`config.mk`:
```
export PLATFORM = asap7
export DESIGN_NAME = risc_exec_ctrl
export DESIGN_NICKNAME = d
export VERILOG_FILES = /design/src/rtl/risc_exec_ctrl.sv
export SDC_FILE = /design/constraint.sdc
export NUM_CORES = 1
export LEC_CHECK = 0
export ABC_CLOCK_PERIOD_IN_PS = 232
export BUFFER_PORTS_ARGS = -buffer_cell BUFx2_ASAP7_75t_R
export CORE_UTILIZATION = 49
export CORNER = BC
export DETAILED_ROUTE_END_ITERATION = 10
export PLACE_DENSITY_LB_ADDON = 0.2
export SLEW_MARGIN = 20
export SYNTH_ARGS = -nofsm -noshare
export SYNTH_HDL_FRONTEND = slang
export SYNTH_SLANG_ARGS = --single-unit
```
`constraint.sdc`:
```
# times in ps, capacitances in fF
create_clock -name clk -period 232 [get_ports clk]
set_input_delay 0 -clock clk [delete_from_list [all_inputs] [get_ports clk]]
set_output_delay 0 -clock clk [all_outputs]
set_load 2 [all_outputs]
```
`src/rtl/risc_exec_ctrl.sv`:
```
// risc_exec_ctrl: multi-cycle sequencing FSM for the RISC execute datapath.
// Accepts one instruction per valid/ready handshake, latches its opcode and
// walks IDLE -> READ -> EXEC -> WB, decoding per-cycle datapath controls
// from the current state and the latched opcode. A HALT opcode parks the
// controller in HALT until reset.
// Optional build macro: MULTICYCLE_ALU_EN adds the alu_done input and lets
// ALU-class instructions stay in EXEC until the ALU reports completion.
module risc_exec_ctrl #(
    parameter int unsigned CNT_W    = 16,
    parameter logic [7:0]  HALT_OPC = 8'hFF,
    parameter logic [7:0]  RET_OPC  = 8'h08
) (
    input  logic             clk,
    input  logic             reset,
    input  logic [31:0]      instrn,
    input  logic             instrn_valid,
`ifdef MULTICYCLE_ALU_EN
    input  logic             alu_done,
`endif
    output logic             instrn_ready,
    output logic             ld_instrn,
    output logic             reset_aluregs,
    output logic             rd_oprnd_a,
    output logic             rd_oprnd_b,
    output logic             usedata_imm_or_regb,
    output logic             usedata_imm_or_alu,
    output logic             latch_flags,
    output logic             alu_start,
    output logic             flag_we,
    output logic             wr_regfile,
    output logic             retire,
    output logic [CNT_W-1:0] retire_cnt,
    output logic             halted
);

    // S_EXEC_WAIT holds ALU-class instructions after their first EXEC cycle;
    // it is only reachable when the multi-cycle ALU option is built in.
    typedef enum logic [2:0] {
        S_IDLE      = 3'd0,
        S_READ      = 3'd1,
        S_EXEC      = 3'd2,
        S_WB        = 3'd3,
        S_HALT      = 3'd4,
        S_EXEC_WAIT = 3'd5
    } state_t;

    state_t             state_q, state_d;
    logic [7:0]         opc_q;
    logic [CNT_W-1:0]   retire_cnt_q;

    logic [1:0]         opc_class;
    logic               is_halt;
    logic               is_alu;
    logic               is_imm_alu;
    logic               is_ldi;
    logic               is_ret;
    logic               accept;
    logic               unused_instrn_hi;

    // Only the opcode byte is consumed here; operand fields go to the datapath.
    assign unused_instrn_hi = ^instrn[31:8];

    // Opcode class decode; the HALT opcode overrides whatever class it encodes.
    assign opc_class  = opc_q[7:6];
    assign is_halt    = (opc_q == HALT_OPC);
    assign is_alu     = !is_halt && ((opc_class == 2'b01) || (opc_class == 2'b10));
    assign is_imm_alu = !is_halt && (opc_class == 2'b10);
    assign is_ldi     = !is_halt && (opc_class == 2'b11);
    assign is_ret     = (opc_q == RET_OPC);

    // Handshake: the only control that responds to inputs in the same cycle.
    assign accept    = (state_q == S_IDLE) && !reset && instrn_valid;
    assign ld_instrn = accept;

    // Next-state sequencing.
    always_comb begin
        state_d = state_q;
        case (state_q)
            S_IDLE: if (accept) state_d = S_READ;
            S_READ: state_d = is_halt ? S_HALT : S_EXEC;
`ifdef MULTICYCLE_ALU_EN
            S_EXEC:      state_d = (!is_alu || alu_done) ? S_WB : S_EXEC_WAIT;
            S_EXEC_WAIT: state_d = alu_done ? S_WB : S_EXEC_WAIT;
`else
            S_EXEC: state_d = S_WB;
`endif
            S_WB:   state_d = S_IDLE;
            S_HALT: state_d = S_HALT;
            default: state_d = S_IDLE;
        endcase
    end

    // State, opcode latch and retired-instruction counter.
    always_ff @(posedge clk) begin
        if (reset) begin
            state_q      <= S_IDLE;
            opc_q        <= 8'h00;
            retire_cnt_q <= '0;
        end else begin
            state_q <= state_d;
            if (accept) opc_q <= instrn[7:0];
            if (state_q == S_WB) retire_cnt_q <= retire_cnt_q + CNT_W'(1);
        end
    end

    assign retire_cnt = retire_cnt_q;

    // Moore control decode; everything is quiet while reset is held.
    always_comb begin
        instrn_ready        = 1'b0;
        reset_aluregs       = reset || (state_q == S_HALT);
        rd_oprnd_a          = 1'b0;
        rd_oprnd_b          = 1'b0;
        usedata_imm_or_regb = 1'b0;
        usedata_imm_or_alu  = 1'b0;
        latch_flags         = 1'b0;
        alu_start           = 1'b0;
        flag_we             = 1'b0;
        wr_regfile          = 1'b0;
        retire              = 1'b0;
        halted              = 1'b0;
        if (!reset) begin
            case (state_q)
                S_IDLE: instrn_ready = 1'b1;
                S_READ: begin
                    rd_oprnd_a          = is_alu;
                    rd_oprnd_b          = is_alu;
                    usedata_imm_or_regb = is_imm_alu;
                end
                S_EXEC: begin
                    alu_start   = is_alu;
                    latch_flags = is_ret;
                end
                S_WB: begin
                    wr_regfile         = is_alu || is_ldi;
                    usedata_imm_or_alu = is_ldi;
                    flag_we            = is_alu;
                    retire             = 1'b1;
                end
                S_HALT: halted = 1'b1;
                default: ;
            endcase
        end
    end

endmodule

```
## After elaboration in Yosys (flattened, before gate mapping)

Cells that the tools add are included.

| word-level totals | value |
|---|---|
| input port bits | 35 |
| logic and storage cells | 48 |
| register bits after elaboration | 27 |
| output and inout bits | 29 |

| cells by class | value |
|---|---|
| equality and inequality tests | 10 |
| $add $sub $neg | 1 |
| reductions and logical operators | 11 |
| muxes and demuxes | 23 |

Operators with widths:

| kind | number |
|---|---|
| 1-bit two-way mux | 20 |
| 16-bit by 1-bit adder with 16-bit output, second input constant | 1 |
| 3-bit one-hot mux with 4 select lines | 1 |
| 8-bit by 4-bit == test with 1-bit output, second input constant | 1 |
| 8-bit == test, second input constant | 1 |
| 3-bit by 2-bit == test with 1-bit output, second input constant | 2 |
| 3-bit two-way mux | 2 |
| 1-bit logical AND | 5 |
| 2-bit == test, second input constant | 2 |
| 3-bit by 1-bit == test with 1-bit output, second input constant | 1 |
| 3-bit == test, second input constant | 1 |
| 3-bit logical NOT | 1 |
| 1-bit logical OR | 3 |
| 2-bit by 1-bit == test with 1-bit output, second input constant | 1 |
| 1-bit logical NOT | 2 |
| 2-bit != test, second input constant | 1 |

## Logic depth before layout (Yosys ltp)

Gate-level depths: netlist of run 1.

| depth | value |
|---|---|
| depth in word-level cells | 6 |
| gate-level depth with buffers | 8 |

## Least setup slack after synthesis of run 1

No wires, ideal clock.

| path | value |
|---|---|
| path type | register to register |
| start point | reg retire_cnt_q[4], in the netlist retire_cnt[4] |
| end point | reg retire_cnt_q[15], in the netlist retire_cnt[15] |
| library setup time | 15.2 ps |
| data arrival time | 178.6 ps |
| cell stages (with the launch flop) | 6 |
| setup slack | 38.2 ps |
| data required time | 216.8 ps |
| path buffers | 0 |
| path through | DFFHQNx1 -> OR3x2 -> OR3x2 -> OR5x1 -> OAI21x1 -> AND3x2 |

| between the ends | value |
|---|---|
| longest elaborated chain between the ends | 1 |

RTL lines:

| item | RTL line | source |
|---|---|---|
| start: declaration | 49 | `logic [CNT_W-1:0] retire_cnt_q;` |
| start signal: assignment | 102 | `if (state_q == S_WB) retire_cnt_q <= retire_cnt_q + CNT_W'(1);` |
| 16-bit by 1-bit adder with 16-bit output | 102 |  |

No other way between the ends.
A chain may end at the register's enable or synchronous reset.

## Worst setup path in the final report of run 1

| path | value |
|---|---|
| start point | reg opc_q[6] |
| end point | out wr_regfile |

| between the ends | value |
|---|---|
| longest elaborated chain between the ends | 6 |
| elaborated cells between the ends (all ways) | 11 |

RTL lines:

| item | RTL line | source |
|---|---|---|
| start: declaration | 48 | `logic [7:0] opc_q;` |
| start signal: assignment | 101 | `if (accept) opc_q <= instrn[7:0];` |
| 8-bit == test (tied with other cells) | 65 | `assign is_halt = (opc_q == HALT_OPC);` |
| 1-bit logical NOT / 1-bit logical OR (equally long branches) | 66, 68 |  |
| 1-bit logical AND, on equally long branches | 66, 68 |  |
| 1-bit logical OR (*) | 135 | `wr_regfile = is_alu \|\| is_ldi;` |
| 1-bit two-way mux (*) | 123 | `case (state_q)` |
| 1-bit two-way mux (*) | 122 | `if (!reset) begin` |
| end: declaration | 30 | `output logic wr_regfile,` |

Mark *: on every way between the ends. The rest lies on a longest branch, timed or not.

==> impl_metrics.toml, run 1 <==
[floorplanning]
die_h_um = 8.27
rows = 22
die_w_um = 8.27
die_area_um2 = 68.4
core-area_um2 = 36.9
start_util = 0.523
num_io_pins = 64

[synth]
synth_area_leaders = "DFFHQNx1 41%, INVx1 6.1%, OA211x2 5.4%"
ys_seq_elements = 27
netlist_area_um2 = 19.3
synth_warnings = 1
synth_area_per_cell_um2 = 0.126
synth_cells = 153
synth_nets = 188
post-synth-top-area-cell = "DFFHQNx1"
ys_types = 26
ys_seq_area_frac = 0.408
synth_top_area_share = 0.408

[placement]
place_area_um2 = 23.0
post-dp-hpwl_um = 268
globalplace.congestion = 0.477
numPortBuffers = 39
dp_slack_ps = 28.8

[sta]
setup_tns_ps = 0
tightestPinTransition_ps = 49.9
rsz0062_at_grt = "no"
holdWs_ps = 2.68
post-route-period-util = 0.901
max_freq_mhz = 4790
worst_slack_ps = 23.0
clock_skew_ps = 2.76
finalSetupViolCount = 0
hold_viol_final = 0
max_slew_margin = 0.844
min_period_ps = 209
slew_violations = 0

[clocking]
insertion_delay_ps = 38
cts_root_buf = "BUFx2"
cts_buffer_depth = 2
cts_sinks = 27
cts_made_buffers = 3
cts_resized = 0
cts_tree = "done"
htreeDepth = 1
cts.clk_slew.worst_paths_ps = 33

[flow_run]
max-cap-violations = 0

[finish]
diodes = 0
syn_to_final_growth_pct = 29.4
postLayoutCellArea_um2 = 24.9
drive_gt1_frac = 0.495
mostFrequentLayoutCells = "63 x BUFx2, 27 x INVx1, 27 x DFFHQNx1"
fin_nets = 248
utilization = 0.676
layout_commonest_cell = "BUFx2"

[drt]
vias = 1498
wirelength_um = 353
firstDrtPassIters = 2
routedWlPerCell_um = 1.38
initialDrtViolationCount = 37
drcViolationCount = 0
via_per_inst = 5.85
final_antenna_net_count = 0

[outcome]
status = "completed"

[grt]
grt-ovfl-total = 0
grt_start_max_net_pins = 26
grt_pass1_wl_um = 592
track_usage = 0.0667
grt_pass1_vias = 1447

[critical_path]
start_kind = "flip-flop"
arrival_ps = 209
crit_type = "reg2out"
required_ps = 232
cp_max_fo = 5
reg2reg_depth = 7
end_kind = "primary output"

[hold_path]
hold_depth = 4
hold_path.class = "in2reg"

[pwr]
p_leak_uw = 0.0160
ir_drop_mv = 6.37
power_density_nw_per_um2 = 13500
-- Yosys cell counts, drive strengths merged --
| cell type | count |
|---|---|
| OR4 | 5 |
| AO21 | 5 |
| OA211 | 9 |
| AND4 | 6 |
| OR5 | 3 |
| DFFHQN | 27 |
| OR3 | 10 |
| BUF | 7 |
| NAND2 | 9 |
| INV | 28 |
| XNOR2 | 9 |
| AND3 | 12 |
| OA21 | 1 |
| OAI21 | 5 |
| OR2 | 3 |
| AND2 | 11 |
| NOR2 | 3 |
-- worst max-delay path, cell delays in order (launching register included) --
cell      delay (ps)
DFFHQNx1          53
OR4x1             29
OR5x1             41
OA211x2           32
BUFx2             16
-- worst paths after layout --
| check | slack, ps | startpoint | end |
|---|---|---|---|
| hold reg to reg | 49 | state_q[2]$_SDFFE_PP0P_ | state_q[1]$_SDFFE_PP0P_ |
| setup reg to reg | 26 | retire_cnt[0]$_SDFFE_PP0P_ | retire_cnt[5]$_SDFFE_PP0P_ |
| hold / removal | 3 | instrn[3] | opc_q[3]$_SDFFE_PP0P_ |
| setup / recovery | 23 | opc_q[6]$_SDFFE_PP0P_ | wr_regfile |
-- per-layer routing --
metal / vias up / share of wire / wire [um] / track usage
M1: 618 / - / - / -
M2: 782 / 0.39 / 138 / 0.147
M3: 70 / 0.49 / 173 / 0.130
M4: 28 / 0.057 / 20 / 0.0184
M5: 0 / 0.057 / 20 / 0.0296
M6: 0 / 0 / 0 / 0
M7: - / 0 / 0 / 0
-- flip-flops by register name (all words and copies together), names as in the netlist --
signal / count
retire_cnt: 16
state_q: 3
opc_q: 8
-- final cells by class --
cell class / count / area (um2)
clock buffers: 4 / 0.452
fillers: 194 / 11.9
inverters: 28 / 1.24
multi-input cells: 91 / 9.55
flip-flops and latches: 27 / 7.87
well taps: 44 / 1.28
repair buffers: 62 / 4.55
-- kinds of logic after synthesis --
family                 after synthesis  share of synthesized area
XOR/XNOR                             9                     0.0772
flip-flops                          27                      0.408
AND/OR/NAND/NOR                     62                      0.306
AO/OA/AOI/OAI                       20                      0.113
buffers and inverters               35                     0.0961
-- report_power, final --
group | switching (uW) | internal [uW]
Combinational | 20.6 | 25.8
Sequential | 6.38 | 182
Clock | 54.7 | 47.2
-- timing repair --
item,CTS,global route
endpoints found under the hold margin,11,0
setup buffers,0,0
hold buffers,21,0
-- metrics by stage --
stage	std cells	power, uW
after floorplan	153	226
after global placement	231	233
after detailed placement	231	234
after CTS	256	337
after global routing	256	344
final	256	337
Note: power is estimated with default switching activity, not from simulation.
==> run 2: changes to the inputs <==
--- a/config.mk
+++ b/config.mk
@@ -11,6 +11,7 @@
 export CORNER = BC
 export DETAILED_ROUTE_END_ITERATION = 10
 export PLACE_DENSITY_LB_ADDON = 0.2
+export REMOVE_ABC_BUFFERS = 1
 export SLEW_MARGIN = 20
 export SYNTH_ARGS = -nofsm -noshare
 export SYNTH_HDL_FRONTEND = slang
==> constraint.sdc (replaced) <==
# times in ps, capacitances in fF
create_clock -name clk -period 232 [get_ports clk]
set_input_delay 34.8 -clock clk [delete_from_list [all_inputs] [get_ports clk]]
set_output_delay 34.8 -clock clk [all_outputs]
set_load 2 [all_outputs]
==> run 2 against run 1 <==
Die area is the same. Routed wire length down 7.6%. First-iteration DRC count shrank 16%. Clock power barely moved. Critical path type unchanged. Critical endpoint unchanged.
==> impl_metrics.toml, run 2 (synthesis gave the netlist of run 1 again) <==
[finish]
diodes = 0
layout_commonest_cell = "BUFx2"
fin_nets = 232
fillers = 222
syn_to_final_growth_pct = 24.1
drive_gt1_frac = 0.469
largest_reg_flops = 16
mostFrequentLayoutCells = "41 x BUFx2, 27 x INVx1, 25 x DFFHQNx1"

[drt]
initialDrtViolationCount = 31
wirelength_um = 326
routed-wl-m4_um = 35
wl_m2_um = 115
wl_m3_um = 163
final_antenna_net_count = 0
firstDrtPassIters = 2
routedWlPerCell_um = 1.36
via_per_inst = 5.69
drcViolationCount = 0
vias = 1366

[clocking]
cts_tree = "done"
insertion_delay_ps = 38
cts_made_buffers = 3
cts_sinks = 27
cts_buffer_depth = 2
htreeDepth = 1
hold_buffers = 0
cts.clk_slew.worst_paths_ps = 34
cts_root_buf = "BUFx2"

[grt]
grt_pass1_vias = 1430
grt_start_max_net_pins = 26
grt-ovfl-total = 0
grt_pass1_wl_um = 580
track_usage = 0.0654

[sta]
max_slew_margin = 0.868
holdWs_ps = 12.0
setup_tns_ps = 0
post-route-period-util = 0.968
finalSetupViolCount = 0
rsz0062_at_grt = "no"
tightestPinTransition_ps = 42.2
worst_slack_ps = 7.52
hold_viol_final = 0
max_freq_mhz = 4450
slew_violations = 0
min_period_ps = 224
clock_skew_ps = 4.27

[pwr]
netSwitchingPower_uw = 78.6
internal_power_uw = 252
p_clk_frac = 0.303
sw_frac_of_total = 0.238
p_comb_frac = 0.130
power_density_nw_per_um2 = 13800
power_frac_seq = 0.567
p_total_uw = 331
ir_drop_mv = 4.04
p_leak_uw = 0.0159

[floorplanning]
start_util = 0.523
rows = 22
core-area_um2 = 36.9
die_h_um = 8.27
die_w_um = 8.27
die_area_um2 = 68.4
num_io_pins = 64

[critical_path]
slowest_stage = "DFFHQNx1"
crit_chain = "OR4x1 > OR5x1 > OA211x2 > BUFx3"
path_delay_family = "simple AND/OR/NAND/NOR gates"
required_ps = 197
arrival_ps = 190
crit_type = "reg2out"
cp_slowest_stage_delay_ps = 44
crit_start = "opc_q[6]$_SDFFE_PP0P_"
start_kind = "flip-flop"
critPathCapture = "wr_regfile"
worstReg2RegStart = "retire_cnt[1]$_SDFFE_PP0P_"
cp_max_fo = 4
reg2reg_to = "retire_cnt[15]$_SDFFE_PP0P_"
end_kind = "primary output"
path_depth = 4
reg2reg_depth = 5
r2r_slack_ps = 24
critPathBufInv = 1

[placement]
globalplace.congestion = 0.486
dp_slack_ps = 23.6
numPortBuffers = 39
post-dp-hpwl_um = 254

[hold_path]
hold_path.class = "in2reg"

[outcome]
status = "completed"

[flow_run]
max-cap-violations = 0
run 2: stage by stage:
step / instances / cell area, um2 / util
after floorplan: 146 / 18.7 / -
after global placement: 232 / 23.1 / 0.625
after detailed placement: 232 / 23.1 / 0.625
after CTS: 239 / 23.8 / 0.644
after global routing: 240 / 23.9 / 0.648
final: 240 / 23.9 / 0.648
run 2: routing by layer:
layer | vias up | global-route usage | part of all wire
M5 | 0 | 0.0200 | 0.034
M1 | 587 | - | -
M3 | 65 | 0.137 | 0.50
M4 | 21 | 0.0375 | 0.11
M7 | - | 0 | 0
M2 | 693 | 0.124 | 0.35
M6 | 0 | 0 | 0
run 2: final cells by class:
cell class / count / area [um2] / share of cell area
multi-input cells: 91 / 9.56 / 0.400
flip-flops and latches: 27 / 7.90 / 0.330
repair buffers: 46 / 3.47 / 0.145
well taps: 44 / 1.28 / 0.0537
inverters: 28 / 1.24 / 0.0518
clock buffers: 4 / 0.452 / 0.0189
run 2: worst min path at each step:
stage                                 start                    endpoint  slack (ps)  cells past startpoint
finish                                reset  retire_cnt[5]$_SDFFE_PP0P_          12                      2
global placement    state_q[2]$_SDFFE_PP0P_     state_q[1]$_SDFFE_PP0P_          44                      1
floorplan                             reset  retire_cnt[5]$_SDFFE_PP0P_          31                      1
global route                          reset  retire_cnt[5]$_SDFFE_PP0P_          11                      2
CTS                                   reset  retire_cnt[5]$_SDFFE_PP0P_          11                      2
detailed placement  state_q[2]$_SDFFE_PP0P_     state_q[1]$_SDFFE_PP0P_          45                      1
run 2: timing repair:
item | in CTS | in global routing
endpoints found under the hold margin | 0 | 0
setup endpoints to repair | 1 | 3
gates resized for setup | 0 | 4
pin swaps | 1 | 0
setup buffers | 3 | 1
run 2: worst reg2reg max path: cells and delay by family (launching register included):
family             cells  stage delay, ps
and+or+nand+nor        4             138
DFF                    1              50
AOI/OAI and AO/OA      1              13
run 2: power by group through the flow:
stage	combinational (uW)	sequential, uW	clock, uW
6_report	43.1	187	100
5_1_grt	45.3	188	107
4_1_cts	43.3	187	102
3_5_place_dp	40.2	195	0
3_3_place_gp	39.8	195	0
2_1_floorplan	28.6	194	0
==> run 3: changes to the inputs <==
==> config.mk (replaced) <==
export PLATFORM = asap7
export DESIGN_NAME = risc_exec_ctrl
export DESIGN_NICKNAME = d
export VERILOG_FILES = /design/src/rtl/risc_exec_ctrl.sv
export SDC_FILE = /design/constraint.sdc
export NUM_CORES = 1
export LEC_CHECK = 0
export ABC_AREA = 1
export ABC_CLOCK_PERIOD_IN_PS = 232
export BUFFER_PORTS_ARGS = -buffer_cell BUFx4_ASAP7_75t_R
export CORE_UTILIZATION = 51
export CORNER = BC
export DETAILED_ROUTE_END_ITERATION = 10
export PLACE_DENSITY_LB_ADDON = 0.2
export REMOVE_ABC_BUFFERS = 1
export SYNTH_ARGS = -nofsm -noshare
export SYNTH_HDL_FRONTEND = slang
export SYNTH_SLANG_ARGS = --single-unit
==> run 3 against run 2 <==
Die area rose by 11%. Via count increased by 21%. Sequential cell count unchanged. Critical path depth grew 3. Clock power is 22% lower. Sequential power is essentially flat. Clock-buffer cell count is the same. Final cell count grew 15%. Largest cell class unchanged. Highest routed layer unchanged.
==> impl_metrics.toml, run 3 <==
[clocking]
cts_made_buffers = 3
cts_tree = "done"
cts_buffer_depth = 2
htreeDepth = 1
cts.clk_slew.worst_paths_ps = 33
insertion_delay_ps = 38
cts_root_buf = "BUFx2"
cts_sinks = 27

[pwr]
power_density_nw_per_um2 = 11000
p_leak_uw = 0.0172
ir_drop_mv = 2.58

[flow_run]
max-cap-violations = 0

[sta]
worst_slack_ps = 9.00
max_slew_margin = 0.838
finalSetupViolCount = 0
holdWs_ps = 11.5
slew_violations = 0
setup_tns_ps = 0
tightestPinTransition_ps = 51.9
rsz0062_at_grt = "yes"
min_period_ps = 223
clock_skew_ps = 3.57
max_freq_mhz = 4480
hold_viol_final = 0
post-route-period-util = 0.961

[drt]
vias = 1647
drcViolationCount = 0
firstDrtPassIters = 2
initialDrtViolationCount = 32
wirelength_um = 413
final_antenna_net_count = 0
via_per_inst = 5.95
routedWlPerCell_um = 1.49

[synth]
synth_top_area_share = 0.342
synth_warnings = 1
ys.flop_type = "DFFHQNx1"
ys_types = 28
synth_cells = 188
netlist_area_um2 = 23.1
synth.most_common_cell = "NAND2x1"
ys_async_sr_fraction = 0
post-synth-top-area-cell = "DFFHQNx1"
synth_area_leaders = "DFFHQNx1 34%, NAND2x1 11%, NOR2x1 9.9%"
ys_seq_elements = 27
ys_seq_area_frac = 0.342
yosys-top-cells-count = "28 x NAND2x1, 27 x DFFHQNx1, 26 x NOR2x1"
synth_area_per_cell_um2 = 0.123

[grt]
grt_pass1_wl_um = 685
grt-ovfl-total = 0
grt_pass1_vias = 1614
grt_start_max_net_pins = 18
track_usage = 0.0690

[placement]
globalplace.congestion = 0.495
dpl.cell_count = 270
post-dp-hpwl_um = 335
dp_slack_ps = 37.6
numPortBuffers = 39

[critical_path]
worstReg2RegStart = "state_q[0]$_SDFFE_PP0P_"
slowest_stage = "DFFHQNx1"
crit_chain = "INVx2 > NAND3x2 > NOR2x2 > NAND2x1 > NOR2x1 > AO21x1 > BUFx4f"
cp_slowest_stage_delay_ps = 53
required_ps = 197
reg2reg_depth = 7
crit_start = "state_q[0]$_SDFFE_PP0P_"
cp_max_fo = 4
end_kind = "primary output"
start_kind = "flip-flop"
critPathCapture = "wr_regfile"
arrival_ps = 188
reg2reg_to = "retire_cnt[6]$_SDFFE_PP0P_"
r2r_slack_ps = 59
crit_type = "reg2out"

[floorplanning]
core-area_um2 = 43.4
rows = 24
num_io_pins = 64
die_area_um2 = 76.1
die_h_um = 8.72
die_w_um = 8.72
start_util = 0.531

[finish]
drive_gt1_frac = 0.323
fin_nets = 265
mostFrequentLayoutCells = "38 x BUFx4, 28 x NAND2x1, 26 x NOR2x1"
fin_cells = 277
utilization = 0.654
syn_to_final_growth_pct = 23.1
largest_reg_flops = 16
layout_commonest_cell = "BUFx4"
diodes = 0

[hold_path]
hold_path.class = "in2reg"

[outcome]
status = "completed"
-- run 3: cell count changes in the layout (fill, tap and decap cells not counted), moves of 5 or more --
cell     previous run  this run
AO21x1              5        10
AOI21x1             0        13
BUFx2              41         4
BUFx4               0        38
INVx1              27        21
NAND2x1             8        28
NOR2x1              3        26
OA211x2             9         1
OR3x1               6         1
XNOR2x2             6         0
-- run 3: metrics by stage --
stage                     area [um2]  total power [uW]
after floorplan                 22.1               222
after global placement          27.8               240
after detailed placement        27.8               241
after CTS                       28.2               313
after global routing            28.4               321
final                           28.4               313
-- run 3: metal layers --
metal / part of all wire / vias up / wire, um / track usage
M7: 0 / - / 0 / 0
M6: 0 / 0 / 0 / 0
M5: 0.053 / 0 / 22 / 0.0309
M4: 0.073 / 24 / 30 / 0.0193
M3: 0.46 / 82 / 191 / 0.132
M2: 0.41 / 862 / 170 / 0.154
M1: - / 679 / - / -
-- run 3: repair_timing --
| item | in CTS | in global routing |
|---|---|---|
| gates resized for setup | 2 | 2 |
| cloned | 0 | 0 |
| endpoints found under the setup margin | 1 | 1 |
| hold buffers | 0 | 0 |
| setup buffers | 1 | 2 |
| pin swaps | 0 | 2 |
| endpoints found under the hold margin | 0 | 0 |
-- run 3: worst min-delay path by stage --
stage	from	endpoint	slack (ps)	cells past startpoint
final	instrn[7]	opc_q[7]$_SDFFE_PP0P_	11	3
after global routing	instrn[7]	opc_q[7]$_SDFFE_PP0P_	10	3
after CTS	instrn[7]	opc_q[7]$_SDFFE_PP0P_	11	3
after detailed placement	retire_cnt[10]$_SDFFE_PP0P_	retire_cnt[10]$_SDFFE_PP0P_	44	1
after global placement	retire_cnt[10]$_SDFFE_PP0P_	retire_cnt[10]$_SDFFE_PP0P_	44	1
after floorplan	reset	opc_q[0]$_SDFFE_PP0P_	30	1
-- run 3: cells by family (layout without fill, tap and decap cells) --
| group | count (synthesis) | after routing | share of synthesized area |
|---|---|---|---|
| compound gates | 35 | 35 | 0.169 |
| xor+xnor | 1 | 1 | 0.00696 |
| buf+inv | 35 | 76 | 0.0980 |
| flops | 27 | 27 | 0.342 |
| simple gates | 90 | 90 | 0.385 |
-- run 3: layout make-up --
| class | count | area (um2) |
|---|---|---|
| fill | 233 | 15.0 |
| multi-input combinational | 126 | 12.9 |
| sequential | 27 | 7.92 |
| timing repair buffer | 45 | 4.52 |
| tap | 48 | 1.40 |
| inverter | 27 | 1.33 |
| clock buffer | 4 | 0.292 |
-- run 3: power by group --
group	switching, uW	internal [uW]
sequential	4.58	181
clock	54.3	23.3
combinational	27.4	22.8
-- run 3: worst max-delay path: cells and delay by family, from the launching register on --
family,cells,cell delay (ps)
DFF,1,53
buffers and inverters,2,28
AOI/OAI and AO/OA,1,18
and+or+nand+nor,4,51
